[src/rtl/n1_ir_stage.sv]
// n1_ir_stage: N1 instruction register stage with one-entry stash, forced opcodes and opcode decode
// Inputs : clk_i, async_rst_i, pbus_dat_i[15:0] program bus data,
//          fc2ir_* strobes from flow control (capture, stash, expend, force_*).
// Outputs: ir2fc_* control flags, ir2dsp_adr_o target field, ir2prs_lit_o/lit_val_o literal,
//          ir2alu_opc_o ALU field, prb_* register probes.
module n1_ir_stage #(
    parameter logic [12:0] IRQ_ADR  = 13'h0010,
    parameter logic [15:0] DROP_OPC = 16'h0400
) (
    input  logic        clk_i,
    input  logic        async_rst_i,
    input  logic [15:0] pbus_dat_i,
    input  logic        fc2ir_capture_i,
    input  logic        fc2ir_stash_i,
    input  logic        fc2ir_expend_i,
    input  logic        fc2ir_force_eow_i,
    input  logic        fc2ir_force_0call_i,
    input  logic        fc2ir_force_call_i,
    input  logic        fc2ir_force_drop_i,
    input  logic        fc2ir_force_nop_i,
    output logic        ir2fc_eow_o,
    output logic        ir2fc_eow_postpone_o,
    output logic        ir2fc_jump_or_call_o,
    output logic        ir2fc_bra_o,
    output logic        ir2fc_scyc_o,
    output logic        ir2fc_mem_o,
    output logic        ir2fc_mem_rd_o,
    output logic        ir2fc_madr_sel_o,
    output logic [12:0] ir2dsp_adr_o,
    output logic        ir2prs_lit_o,
    output logic [12:0] ir2prs_lit_val_o,
    output logic [9:0]  ir2alu_opc_o,
    output logic [15:0] prb_ir_o,
    output logic [15:0] prb_ir_stash_o,
    output logic        prb_ir_stash_vld_o
);
    logic [15:0] ir_q, ir_d, ir_sel, stash_q, stash_d;
    logic        stash_vld_q, stash_vld_d;

    always_comb begin
        ir_sel = fc2ir_force_0call_i ? 16'h6000 :
                 fc2ir_force_call_i  ? {3'b011, IRQ_ADR} :
                 fc2ir_force_drop_i  ? DROP_OPC :
                 fc2ir_force_nop_i   ? 16'h0000 :
                 fc2ir_expend_i      ? stash_q :
                 fc2ir_capture_i     ? pbus_dat_i : ir_q;
        ir_d    = ir_sel | {fc2ir_force_eow_i, 15'h0000};
        stash_d = fc2ir_stash_i ? pbus_dat_i : stash_q;
        // A forced call flushes the prefetch; a fresh stash outranks a simultaneous expend.
        stash_vld_d = (fc2ir_force_0call_i | fc2ir_force_call_i) ? 1'b0 :
                      fc2ir_stash_i  ? 1'b1 :
                      fc2ir_expend_i ? 1'b0 : stash_vld_q;
    end

    always_ff @(posedge clk_i or posedge async_rst_i) begin
        if (async_rst_i) begin
            ir_q        <= 16'h0000;
            stash_q     <= 16'h0000;
            stash_vld_q <= 1'b0;
        end else begin
            ir_q        <= ir_d;
            stash_q     <= stash_d;
            stash_vld_q <= stash_vld_d;
        end
    end

    always_comb begin
        ir2fc_jump_or_call_o = ir_q[14:13] == 2'b11;
        ir2fc_bra_o          = ir_q[14:13] == 2'b10;
        ir2prs_lit_o         = ir_q[14:13] == 2'b01;
        ir2fc_mem_o          = (ir_q[14:13] == 2'b00) & ir_q[12];
        ir2fc_mem_rd_o       = ir2fc_mem_o & ir_q[11];
        ir2fc_madr_sel_o     = ir2fc_mem_o & ir_q[10];
        ir2fc_scyc_o         = ~ir2fc_jump_or_call_o & ~ir2fc_bra_o & ~ir2fc_mem_o;
        ir2fc_eow_o          = ir_q[15];
        ir2fc_eow_postpone_o = ir_q[15] & (ir2fc_bra_o | ir2fc_mem_o);
        ir2dsp_adr_o         = ir_q[12:0];
        ir2prs_lit_val_o     = ir_q[12:0];
        ir2alu_opc_o         = ir_q[9:0];
    end

    assign prb_ir_o           = ir_q;
    assign prb_ir_stash_o     = stash_q;
    assign prb_ir_stash_vld_o = stash_vld_q;
endmodule

[config.mk]
export PLATFORM = asap7
export DESIGN_NAME = n1_ir_stage
export DESIGN_NICKNAME = d
export VERILOG_FILES = /design/src/rtl/n1_ir_stage.sv
export SDC_FILE = /design/constraint.sdc
export NUM_CORES = 1
export LEC_CHECK = 0
export ABC_AREA = 1
export BUFFER_PORTS_ARGS = -buffer_cell BUFx2_ASAP7_75t_R
export CAP_MARGIN = 25
export CORE_MARGIN = 2.5
export CORE_UTILIZATION = 49
export CORNER = BC
export DETAILED_ROUTE_END_ITERATION = 12
export HOLD_SLACK_MARGIN = 8.0
export PLACE_DENSITY = 0.81
export SLEW_MARGIN = 0
export SYNTH_ARGS = -nofsm -noshare
export SYNTH_HDL_FRONTEND = slang
export SYNTH_SLANG_ARGS = --single-unit
[constraint.sdc]
# times in ps, capacitances in fF
create_clock -name clk_i -period 160 [get_ports clk_i]
set_clock_uncertainty 15 [all_clocks]
set_input_delay 16 -clock clk_i [delete_from_list [all_inputs] [get_ports clk_i]]
set_output_delay 16 -clock clk_i [all_outputs]
set_load 3 [all_outputs]
==> results.yml, run 1 <==
placement:
  globalplace.congestion: 0.5313
  dpl.cell_count: 406
  buffer_ports.inserted: 103
  dp.final_hpwl_um: 664.9
sta:
  final_critical_path_setup_slack_ps: -19.59
  setup_viol_count_final: 13
  layout_worst_path_cycle_share_pct: 112.2
  tightestPinTransition_ps: 73.46
  max_freq_mhz: 5568
  finalCriticalPeriod_ps: 179.6
  final-max-slew-violation-count: 0
  rsz0062_at_grt: "yes"
  max_slew_margin_pct: 77.04
  final-hold-violation-count: 0
floorplan:
  initial_utilization_pct: 52.05
  die-width_um: 12.96
  placementRows: 28
  die_area_um2: 167.9
  ports: 104
  die_y_um: 12.96
  floorplan.core_area_um2: 59.60
critical_path:
  regToRegStartpoint: "prb_ir_stash_o[10]$_DFFE_PP0P_"
  worst_path_class_setup: "reg2out"
  ff2ff_setup_slack_ps: 8
  terminus_of_the_critical_flop_to_flop_path: "prb_ir_o[10]$_DFFE_PP0P_"
  worst_r2r_path_depth: 7
  critPathLaunch: "prb_ir_o[12]$_DFFE_PP0P_"
  crit_path_end_kind: "primary output"
  crit_arrival_ps: 149
  startpoint_type: "flip-flop"
  crit_fanout: 4
  timing.critical_path.required_ps: 129
yosys:
  syn-mean-instance-area_um2: 0.1226
  postSynthCellCount: 253
  synth-seq-area-share_pct: 40.32
  post_synth_instance_area_um2: 31.03
  area_share_of_the_leading_cell_type_in_the_synthesized_netlist_pct: 40.32
  synth.area.top_cells: "DFFASRHQNx1_ASAP7_75t_R 40%, BUFx2_ASAP7_75t_R 10%, AO21x1_ASAP7_75t_R 7.9%, INVx1_ASAP7_75t_R 5.9%, NAND2x1_ASAP7_75t_R 5.9%"
  ff_latch_count_synth: 33
  synthesis.yosys.warnings: 1
  synth_cell_type_count: 19
  synthDominantAreaCellType: "DFFASRHQNx1_ASAP7_75t_R"
power_and_ir_drop:
  power_per_cell_area_mw_per_mm2: 15230
  p_leak_uw: 0.02537
  ir_worst_vdd_v: 0.005016
run:
  timing.max_cap.violations: 0
clocking:
  cts.clk_slew.worst_paths_ps: 22
  cts-buffers-inserted: 5
  clock_latency_ps: 37
  tritoncts: "built"
  htree_levels: 2
  clockBufferDepth: 2
  clock_sinks: 33
  clk_root_buffer_cell: "BUFx2_ASAP7_75t_R"
route:
  wirelength_m2_um: 280
  dr_total_vias: 2636
  drt-initial-drc-count: 42
  drc: 0
  vias_per_cell: 5.380
  wirelength_um: 877
  dr_wl_m3_um: 412
  firstDrtPassIters: 2
  wl_per_cell_um: 1.790
  wl_m4_um: 113
  remaining_antenna_violation_count_after_routing: 0
cells_and_area:
  seqCellArea_um2: 12.51
  antenna_cells_inserted: 0
  multi_input_comb_area_um2: 12.96
  syn_to_final_growth_pct: 48.50
  final_util_pct: 77.30
  drive_gt1_share_pct: 54.61
  n_fill_cell: 298
  layout.cells.non_filler: 490
  final_nets: 459
  mostFrequentLayoutCells: "164 x BUFx2_ASAP7_75t_R, 38 x INVx1_ASAP7_75t_R, 33 x DFFASRHQNx1_ASAP7_75t_R, 33 x TIEHIx1_ASAP7_75t_R, 28 x AO21x1_ASAP7_75t_R"
  layout_commonest_cell: "BUFx2_ASAP7_75t_R"
run_status:
  violations_in_the_final_reports: "negative setup slack"
  status: "finished, violations left"
global_route:
  grtUsageTotal_pct: 6.305
  grt_max_degree: 34
  grt-ovfl-total: 0
  grt_pass1_wl_mm: 1.341
  vias_in_the_first_global_route: 2574
hold_path:
  worst_hold_path_type: "in2async"
==> routing by layer <==
metal	track usage (%)	up-vias	part of all wire [%]
M1	-	1051	-
M2	11.67	1327	32
M3	13.05	196	47
M4	2.955	62	13
M5	3.059	0	8.1
M6	0	0	0
M7	0	-	0
==> area by class of cell <==
| type | count | share of cell area [%] |
|---|---|---|
| clock buffer | 7 | 1.329 |
| clock inverter | 1 | 0.1582 |
| inverter | 43 | 4.272 |
| multi-input combinational | 128 | 28.13 |
| sequential | 33 | 27.15 |
| tap | 56 | 3.544 |
| tie | 33 | 3.133 |
| timing repair buffer | 189 | 32.28 |
==> synthesized netlist by cell type <==
master / count
BUFx12f_ASAP7_75t_R: 1
TIEHIx1_ASAP7_75t_R: 1
DFFASRHQNx1_ASAP7_75t_R: 33
AOI21x1_ASAP7_75t_R: 9
BUFx6f_ASAP7_75t_R: 1
AND3x1_ASAP7_75t_R: 1
OAI21x1_ASAP7_75t_R: 15
NAND2x2_ASAP7_75t_R: 11
NOR2x2_ASAP7_75t_R: 3
AO21x1_ASAP7_75t_R: 28
OR2x2_ASAP7_75t_R: 1
INVx2_ASAP7_75t_R: 1
AND2x2_ASAP7_75t_R: 14
NOR2x1_ASAP7_75t_R: 20
NAND2x1_ASAP7_75t_R: 21
BUFx2_ASAP7_75t_R: 44
BUFx3_ASAP7_75t_R: 2
OA21x2_ASAP7_75t_R: 5
INVx1_ASAP7_75t_R: 42
==> power breakdown <==
group          internal [uW]  switching, uW  leakage (uW)
Clock                   81.3            105      0.000462
Sequential               239           16.6       0.00366
Combinational            124            135        0.0213
==> repair_timing <==
action / 4_1_cts / 5_1_grt
resized for setup: 27 / 7
pin swaps: 3 / 1
hold endpoints to repair: 66 / 0
endpoints found under the setup margin: 13 / 14
setup buffers: 7 / 3
hold buffers: 68 / 0
==> how the worst max path moves through the flow <==
stage,slack [ps],to,depth (start not counted)
3_3_place_gp,15,prb_ir_o[14]$_DFFE_PP0P_,7
3_5_place_dp,12,prb_ir_o[13]$_DFFE_PP0P_,7
2_1_floorplan,7,ir2fc_eow_postpone_o,3
6_report,-20,ir2fc_eow_postpone_o,4
5_1_grt,-25,ir2fc_eow_postpone_o,4
4_1_cts,-19,ir2fc_eow_postpone_o,4
==> logic make-up (layout without fill, tap and decap cells) <==
kind of cell           after synthesis  in the layout  share of synthesized area [%]
other                                1             33                         0.1410
AO/OA/AOI/OAI                       57             57                          18.56
flip-flops                          33             33                          40.32
buffers and inverters               91            240                          18.33
AND/OR/NAND/NOR                     71             71                          22.65
==> sequential cells by signal, indices dropped and copies added, names as in the netlist <==
name and count:
prb_ir_o 16, prb_ir_stash_o 16, prb_ir_stash_vld_o 1
==> critical path: stages, from the launching register on <==
cell and delay [ps]:
DFFASRHQNx1_ASAP7_75t_R 45, INVx1_ASAP7_75t_R 11, AND3x4_ASAP7_75t_R 24, OA21x2_ASAP7_75t_R 18
BUFx6f_ASAP7_75t_R 13
==> through the flow <==
step                area [um2]  power (uW)  hold WS (ps)  setup WS [ps]  TNS, ps
floorplan                32.43       408.1        -3.709          6.537        0
global placement         38.77       466.7         11.47          14.67        0
detailed placement       38.77       469.0         11.67          12.49        0
CTS                      45.72       700.7         9.049         -18.87   -102.6
global route             46.07       727.0         9.369         -25.43   -177.4
finish                   46.07       701.8         10.35         -19.59   -112.0
No activity file was read; power rests on OpenSTA's default activity.
==> run 2: changes to the inputs <==
--- a/config.mk
+++ b/config.mk
@@ -5,11 +5,10 @@
 export SDC_FILE = /design/constraint.sdc
 export NUM_CORES = 1
 export LEC_CHECK = 0
-export ABC_AREA = 1
 export BUFFER_PORTS_ARGS = -buffer_cell BUFx2_ASAP7_75t_R
 export CAP_MARGIN = 25
 export CORE_MARGIN = 2.5
-export CORE_UTILIZATION = 49
+export CORE_UTILIZATION = 48
 export CORNER = BC
 export DETAILED_ROUTE_END_ITERATION = 12
 export HOLD_SLACK_MARGIN = 8.0
==> results.yml, run 2 <==
route:
  dr_total_vias: 2676
  remaining_antenna_violation_count_after_routing: 0
  wirelength_m2_um: 252
  drt-initial-drc-count: 41
  drc: 0
  vias_per_cell: 5.658
  wirelength_um: 894
  dr_wl_m3_um: 448
  firstDrtPassIters: 4
  wl_per_cell_um: 1.890
  wl_m4_um: 112
critical_path:
  crit_path_cell_trace: "INVx2, OR3x1, NOR2x1, BUFx3"
  startpoint_type: "flip-flop"
  crit_path_max_incr_delay_ps: 48
  timing.critical_path.required_ps: 129
  crit_slowest_cell: "DFFASRHQNx1_ASAP7_75t_R"
  crit_fanout: 3
  crit_path_end_kind: "primary output"
  crit_arrival_ps: 148
  worst_path_class_setup: "reg2out"
floorplan:
  die-width_um: 12.73
  die_y_um: 12.73
  floorplan.core_area_um2: 55.90
  initial_utilization_pct: 51.36
  placementRows: 27
  die_area_um2: 162.1
  ports: 104
yosys:
  largest_family_of_logic_cells_by_synthesized_area: "buffers and inverters"
  ff_latch_count_synth: 33
  synth_cell_type_count: 23
  synth_async_sr_flop_share_pct: 100.0
  post_synth_instance_area_um2: 28.71
  ys_dominant_reg_cell: "DFFASRHQNx1_ASAP7_75t_R"
  synth-xor-area-share_pct: 0
  synth.area.top_cells: "DFFASRHQNx1_ASAP7_75t_R 44%, BUFx2_ASAP7_75t_R 10%, INVx1_ASAP7_75t_R 8.2%, NAND2x1_ASAP7_75t_R 8.2%, OA21x2_ASAP7_75t_R 7.1%"
  synth-adder-area-share_pct: 0
  synth-seq-area-share_pct: 43.58
  area_share_of_the_leading_cell_type_in_the_synthesized_netlist_pct: 43.58
  yosys.area_share.simple_pct: 17.98
  synthesis.yosys.warnings: 1
  synth-compound-area-share_pct: 17.12
  postSynthCellCount: 236
  syn-mean-instance-area_um2: 0.1216
  synthMostInstantiatedCell: "INVx1_ASAP7_75t_R"
  synthDominantAreaCellType: "DFFASRHQNx1_ASAP7_75t_R"
  synth_top_cells_by_count: "54 x INVx1_ASAP7_75t_R, 41 x BUFx2_ASAP7_75t_R, 33 x DFFASRHQNx1_ASAP7_75t_R"
hold_path:
  worst_hold_path_type: "in2async"
power_and_ir_drop:
  power_per_cell_area_mw_per_mm2: 15990
  p_leak_uw: 0.02368
  power_switching_uw: 241.2
  power.combinational.fraction_pct: 36.3
  ir_worst_vdd_v: 0.003501
  power_switching_share_pct: 34.82
  internal-power_uw: 451.4
  power_frac_clock_pct: 25.8
  seq_power_share_pct: 37.9
global_route:
  grt_pass1_wl_mm: 1.357
  vias_in_the_first_global_route: 2555
  grtUsageTotal_pct: 6.541
  grt_max_degree: 34
  grt-ovfl-total: 0
cells_and_area:
  final_util_pct: 77.49
  antenna_cells_inserted: 0
  final_nets: 445
  layout_commonest_cell: "BUFx2_ASAP7_75t_R"
  mostFrequentLayoutCells: "175 x BUFx2_ASAP7_75t_R, 52 x INVx1_ASAP7_75t_R, 33 x DFFASRHQNx1_ASAP7_75t_R, 33 x TIEHIx1_ASAP7_75t_R, 27 x NAND2x1_ASAP7_75t_R"
  n_fill_cell: 265
  layout.cells.non_filler: 473
  drive_gt1_share_pct: 58.23
  syn_to_final_growth_pct: 50.89
sta:
  final-max-slew-violation-count: 0
  rsz0062_at_grt: "yes"
  finalCriticalPeriod_ps: 178.6
  layout_worst_path_cycle_share_pct: 111.6
  final-hold-violation-count: 0
  tightestPinTransition_ps: 77.22
  max_freq_mhz: 5598
  max_slew_margin_pct: 75.87
  fin_worst_hold_slack_ps: 7.500
  setup_viol_count_final: 8
  final_critical_path_setup_slack_ps: -18.62
placement:
  dp_worst_setup_slack_ps: 19.24
  dpl.cell_count: 385
  dp.final_hpwl_um: 661.7
  buffer_ports.inserted: 103
  globalplace.congestion: 0.5124
clocking:
  tritoncts: "built"
  clockBufferDepth: 2
  clock_sinks: 33
  cts-buffers-inserted: 5
  htree_levels: 2
  clk_root_buffer_cell: "BUFx2_ASAP7_75t_R"
  cts.clk_slew.worst_paths_ps: 22
  clock_latency_ps: 37
run_status:
  status: "finished, violations left"
  violations_in_the_final_reports: "negative setup slack"
run:
  timing.max_cap.violations: 0
-- run 2: what timing repair did --
item / in CTS / in global routing
hold buffers: 76 / 0
setup buffers: 4 / 1
endpoints found under the setup margin: 7 / 13
gates resized for setup: 16 / 2
hold endpoints to repair: 66 / 0
pin swaps: 1 / 0
-- run 2: layer usage --
metal	track usage, %	vias up	part of all wire (%)
M7	0	-	0
M6	0	0	0
M5	3.693	0	8.9
M4	3.499	71	13
M3	13.87	216	50
M2	10.88	1371	28
M1	-	1018	-
-- run 2: through the flow --
stage | area (um2) | setup TNS, ps | total power [uW]
2_1_floorplan | 30.11 | 0 | 407.0
3_3_place_gp | 36.14 | 0 | 462.0
3_5_place_dp | 36.14 | 0 | 464.3
4_1_cts | 43.20 | -100.5 | 687.3
5_1_grt | 43.32 | -168.3 | 711.8
6_report | 43.32 | -121.9 | 692.6
-- run 2: worst max-delay path: cells and delay by family (launching register included) --
kind | cells | cell delay [ps]
and+or+nand+nor | 2 | 37
DFF | 1 | 48
buffers and inverters | 2 | 24
-- run 2: logic make-up after synthesis --
logic type      count (synthesis)
compound gates                 45
flops                          33
buf+inv                       101
simple gates                   56
other cells                     1
-- run 2: path summary, 6_finish.rpt --
kind / start / end / slack (ps) / depth (start not counted)
max: prb_ir_o[13]$_DFFE_PP0P_ / ir2fc_mem_rd_o / -19 / 4
min: async_rst_i / prb_ir_stash_o[5]$_DFFE_PP0P_ / 8 / 5
max reg2reg: prb_ir_o[13]$_DFFE_PP0P_ / prb_ir_o[13]$_DFFE_PP0P_ / 14 / 5
min reg2reg: prb_ir_stash_o[8]$_DFFE_PP0P_ / prb_ir_o[8]$_DFFE_PP0P_ / 37 / 2
max in group asynchronous: async_rst_i / prb_ir_stash_vld_o$_DFFE_PP0P_ / 99 / 5
min in group clk_i: fc2ir_expend_i / prb_ir_o[14]$_DFFE_PP0P_ / 9 / 4
-- run 2: layout make-up --
class | instances | area [um2] | share of cell area [%]
flip-flops and latches | 33 | 12.51 | 28.88
inverters | 54 | 2.391 | 5.520
multi-input cells | 101 | 10.19 | 23.53
repair buffers | 191 | 14.59 | 33.69
well taps | 54 | 1.575 | 3.635
clock buffers | 7 | 0.6124 | 1.414
tie cells | 33 | 1.443 | 3.332
-- run 2: power by group through the flow --
stage / clock, uW / sequential, uW / combinational [uW]
2_1_floorplan: 0 / 268 / 139
3_3_place_gp: 0 / 268 / 194
3_5_place_dp: 0 / 269 / 196
4_1_cts: 177 / 262 / 248
5_1_grt: 186 / 263 / 262
6_report: 179 / 262 / 251
==> run 3: changes to the inputs <==
--- a/config.mk
+++ b/config.mk
@@ -7,7 +7,6 @@
 export LEC_CHECK = 0
 export BUFFER_PORTS_ARGS = -buffer_cell BUFx2_ASAP7_75t_R
 export CAP_MARGIN = 25
-export CORE_MARGIN = 2.5
 export CORE_UTILIZATION = 48
 export CORNER = BC
 export DETAILED_ROUTE_END_ITERATION = 12
==> results.yml, run 3 (synthesized netlist as in run 2, its figures left out) <==
clocking:
  tritoncts: "built"
  clock_sinks: 33
  clock_latency_ps: 37
  cts-buffers-inserted: 5
  cts.clk_slew.worst_paths_ps: 22
  clk_root_buffer_cell: "BUFx2_ASAP7_75t_R"
  clockBufferDepth: 2
  htree_levels: 2
route:
  vias_per_cell: 5.683
  dr_total_vias: 2728
  drt-initial-drc-count: 25
  wirelength_um: 770
  drc: 0
  wl_m4_um: 73
  wl_per_cell_um: 1.604
  remaining_antenna_violation_count_after_routing: 0
  wirelength_m2_um: 234
  dr_wl_m3_um: 406
  firstDrtPassIters: 3
critical_path:
  ff2ff_setup_slack_ps: 3
  timing.critical_path.required_ps: 129
  crit_path_cell_trace: "INVx2, OR3x1, NOR2x1, BUFx3"
  critPathLaunch: "prb_ir_o[14]$_DFFE_PP0P_"
  crit_arrival_ps: 148
  startpoint_type: "flip-flop"
  critical_path_capture_point: "ir2fc_mem_rd_o"
  regToRegStartpoint: "prb_ir_o[13]$_DFFE_PP0P_"
  crit_fanout: 3
  crit_slowest_cell: "DFFASRHQNx1_ASAP7_75t_R"
  terminus_of_the_critical_flop_to_flop_path: "prb_ir_o[13]$_DFFE_PP0P_"
  crit_path_max_incr_delay_ps: 48
  worst_path_class_setup: "reg2out"
  crit_path_end_kind: "primary output"
  worst_r2r_path_depth: 6
cells_and_area:
  antenna_cells_inserted: 0
  layout_commonest_cell: "BUFx2_ASAP7_75t_R"
  final_nets: 449
  syn_to_final_growth_pct: 54.39
  mostFrequentLayoutCells: "172 x BUFx2_ASAP7_75t_R, 52 x INVx1_ASAP7_75t_R, 33 x DFFASRHQNx1_ASAP7_75t_R, 33 x TIEHIx1_ASAP7_75t_R, 27 x NAND2x1_ASAP7_75t_R"
  drive_gt1_share_pct: 58.73
  n_fill_cell: 276
  final_util_pct: 76.46
sta:
  finalCriticalPeriod_ps: 179.0
  layout_worst_path_cycle_share_pct: 111.9
  final-max-slew-violation-count: 0
  rsz0062_at_grt: "yes"
  setup_total_negative_slack_ps: -121.6
  max_freq_mhz: 5586
  final-hold-violation-count: 0
  final_critical_path_setup_slack_ps: -19.01
  max_slew_margin_pct: 86.30
  setup_viol_count_final: 11
  tightestPinTransition_ps: 43.84
floorplan:
  floorplan.core_area_um2: 57.97
  die_y_um: 9.733
  placementRows: 28
  die_area_um2: 94.73
  initial_utilization_pct: 49.52
  ports: 104
  die-width_um: 9.733
placement:
  buffer_ports.inserted: 103
  dp.final_hpwl_um: 500.3
  globalplace.congestion: 0.5394
global_route:
  grtUsageTotal_pct: 9.979
  grt_max_degree: 24
  grt-ovfl-total: 0
  grt_pass1_wl_mm: 1.224
  vias_in_the_first_global_route: 2636
run:
  timing.max_cap.violations: 0
power_and_ir_drop:
  power_per_cell_area_mw_per_mm2: 17150
  ir_worst_vdd_v: 0.004548
  p_leak_uw: 0.02478
hold_path:
  hold_path_depth: 5
  worst_hold_path_type: "in2reg"
run_status:
  violations_in_the_final_reports: "negative setup slack"
  status: "finished, violations left"
==> run 3: cell count changes in the layout (fill, tap and decap cells not counted) <==
| cell | previous run | this run |
|---|---|---|
| BUFx2_ASAP7_75t_R | 175 | 172 |
| BUFx12_ASAP7_75t_R | 0 | 1 |
| BUFx3_ASAP7_75t_R | 16 | 18 |
| BUFx8_ASAP7_75t_R | 1 | 2 |
| BUFx6f_ASAP7_75t_R | 6 | 10 |
==> run 3: what timing repair did <==
action                     4_1_cts  5_1_grt
hold buffers                    77        0
hold endpoints to repair        45        0
gates resized for setup         25        2
setup buffers                    5        2
pin swaps                        1        1
setup endpoints to repair       10       13
==> run 3: worst min path at each step <==
stage                                    end              start  slack [ps]
finish              prb_ir_o[13]$_DFFE_PP0P_    fc2ir_capture_i          13
global route        prb_ir_o[14]$_DFFE_PP0P_    fc2ir_capture_i          12
CTS                 prb_ir_o[13]$_DFFE_PP0P_    fc2ir_capture_i          12
detailed placement    prb_ir_o[15]$_DFF_PP0_  fc2ir_force_eow_i          15
global placement      prb_ir_o[15]$_DFF_PP0_  fc2ir_force_eow_i          14
floorplan             prb_ir_o[15]$_DFF_PP0_  fc2ir_force_eow_i           2
==> run 3: power breakdown <==
part           internal (uW)  leakage [uW]  total (uW)  switching (uW)
clock                    140      0.000750         243             104
sequential               249       0.00375         262            13.4
combinational            127        0.0203         254             127
==> run 3: area by class of cell <==
cell class | count | area, um2 | area share (%)
well taps | 56 | 1.633 | 3.684
repair buffers | 195 | 15.21 | 34.31
multi-input cells | 101 | 10.19 | 22.99
inverters | 54 | 2.391 | 5.395
clock buffers | 8 | 0.9477 | 2.138
tie cells | 33 | 1.443 | 3.257
flip-flops and latches | 33 | 12.51 | 28.22
==> run 3: worst max-delay path, delay by kind of cell (launching register included) <==
family | cells | cell delay [ps]
DFF | 1 | 48
buffers and inverters | 2 | 25
and+or+nand+nor | 2 | 37
==> run 3: metrics by stage <==
stage	total power [uW]	setup WS [ps]	cell area [um2]	hold slack, ps	cells
floorplan	407.0	12.99	30.11	2.314	268
global placement	459.9	21.00	36.35	14.16	388
detailed placement	461.8	19.71	36.35	14.58	388
CTS	754.3	-19.44	44.12	11.64	478
global route	779.7	-24.76	44.32	12.17	480
finish	760.0	-19.01	44.32	13.27	480
==> run 3: layer usage <==
metal	track usage (%)	share of wire, %	vias up
M1	-	-	1027
M2	18.85	30	1415
M3	22.01	53	214
M4	2.404	9.5	72
M5	5.101	7.3	0
M6	0	0	0
M7	0	0	-
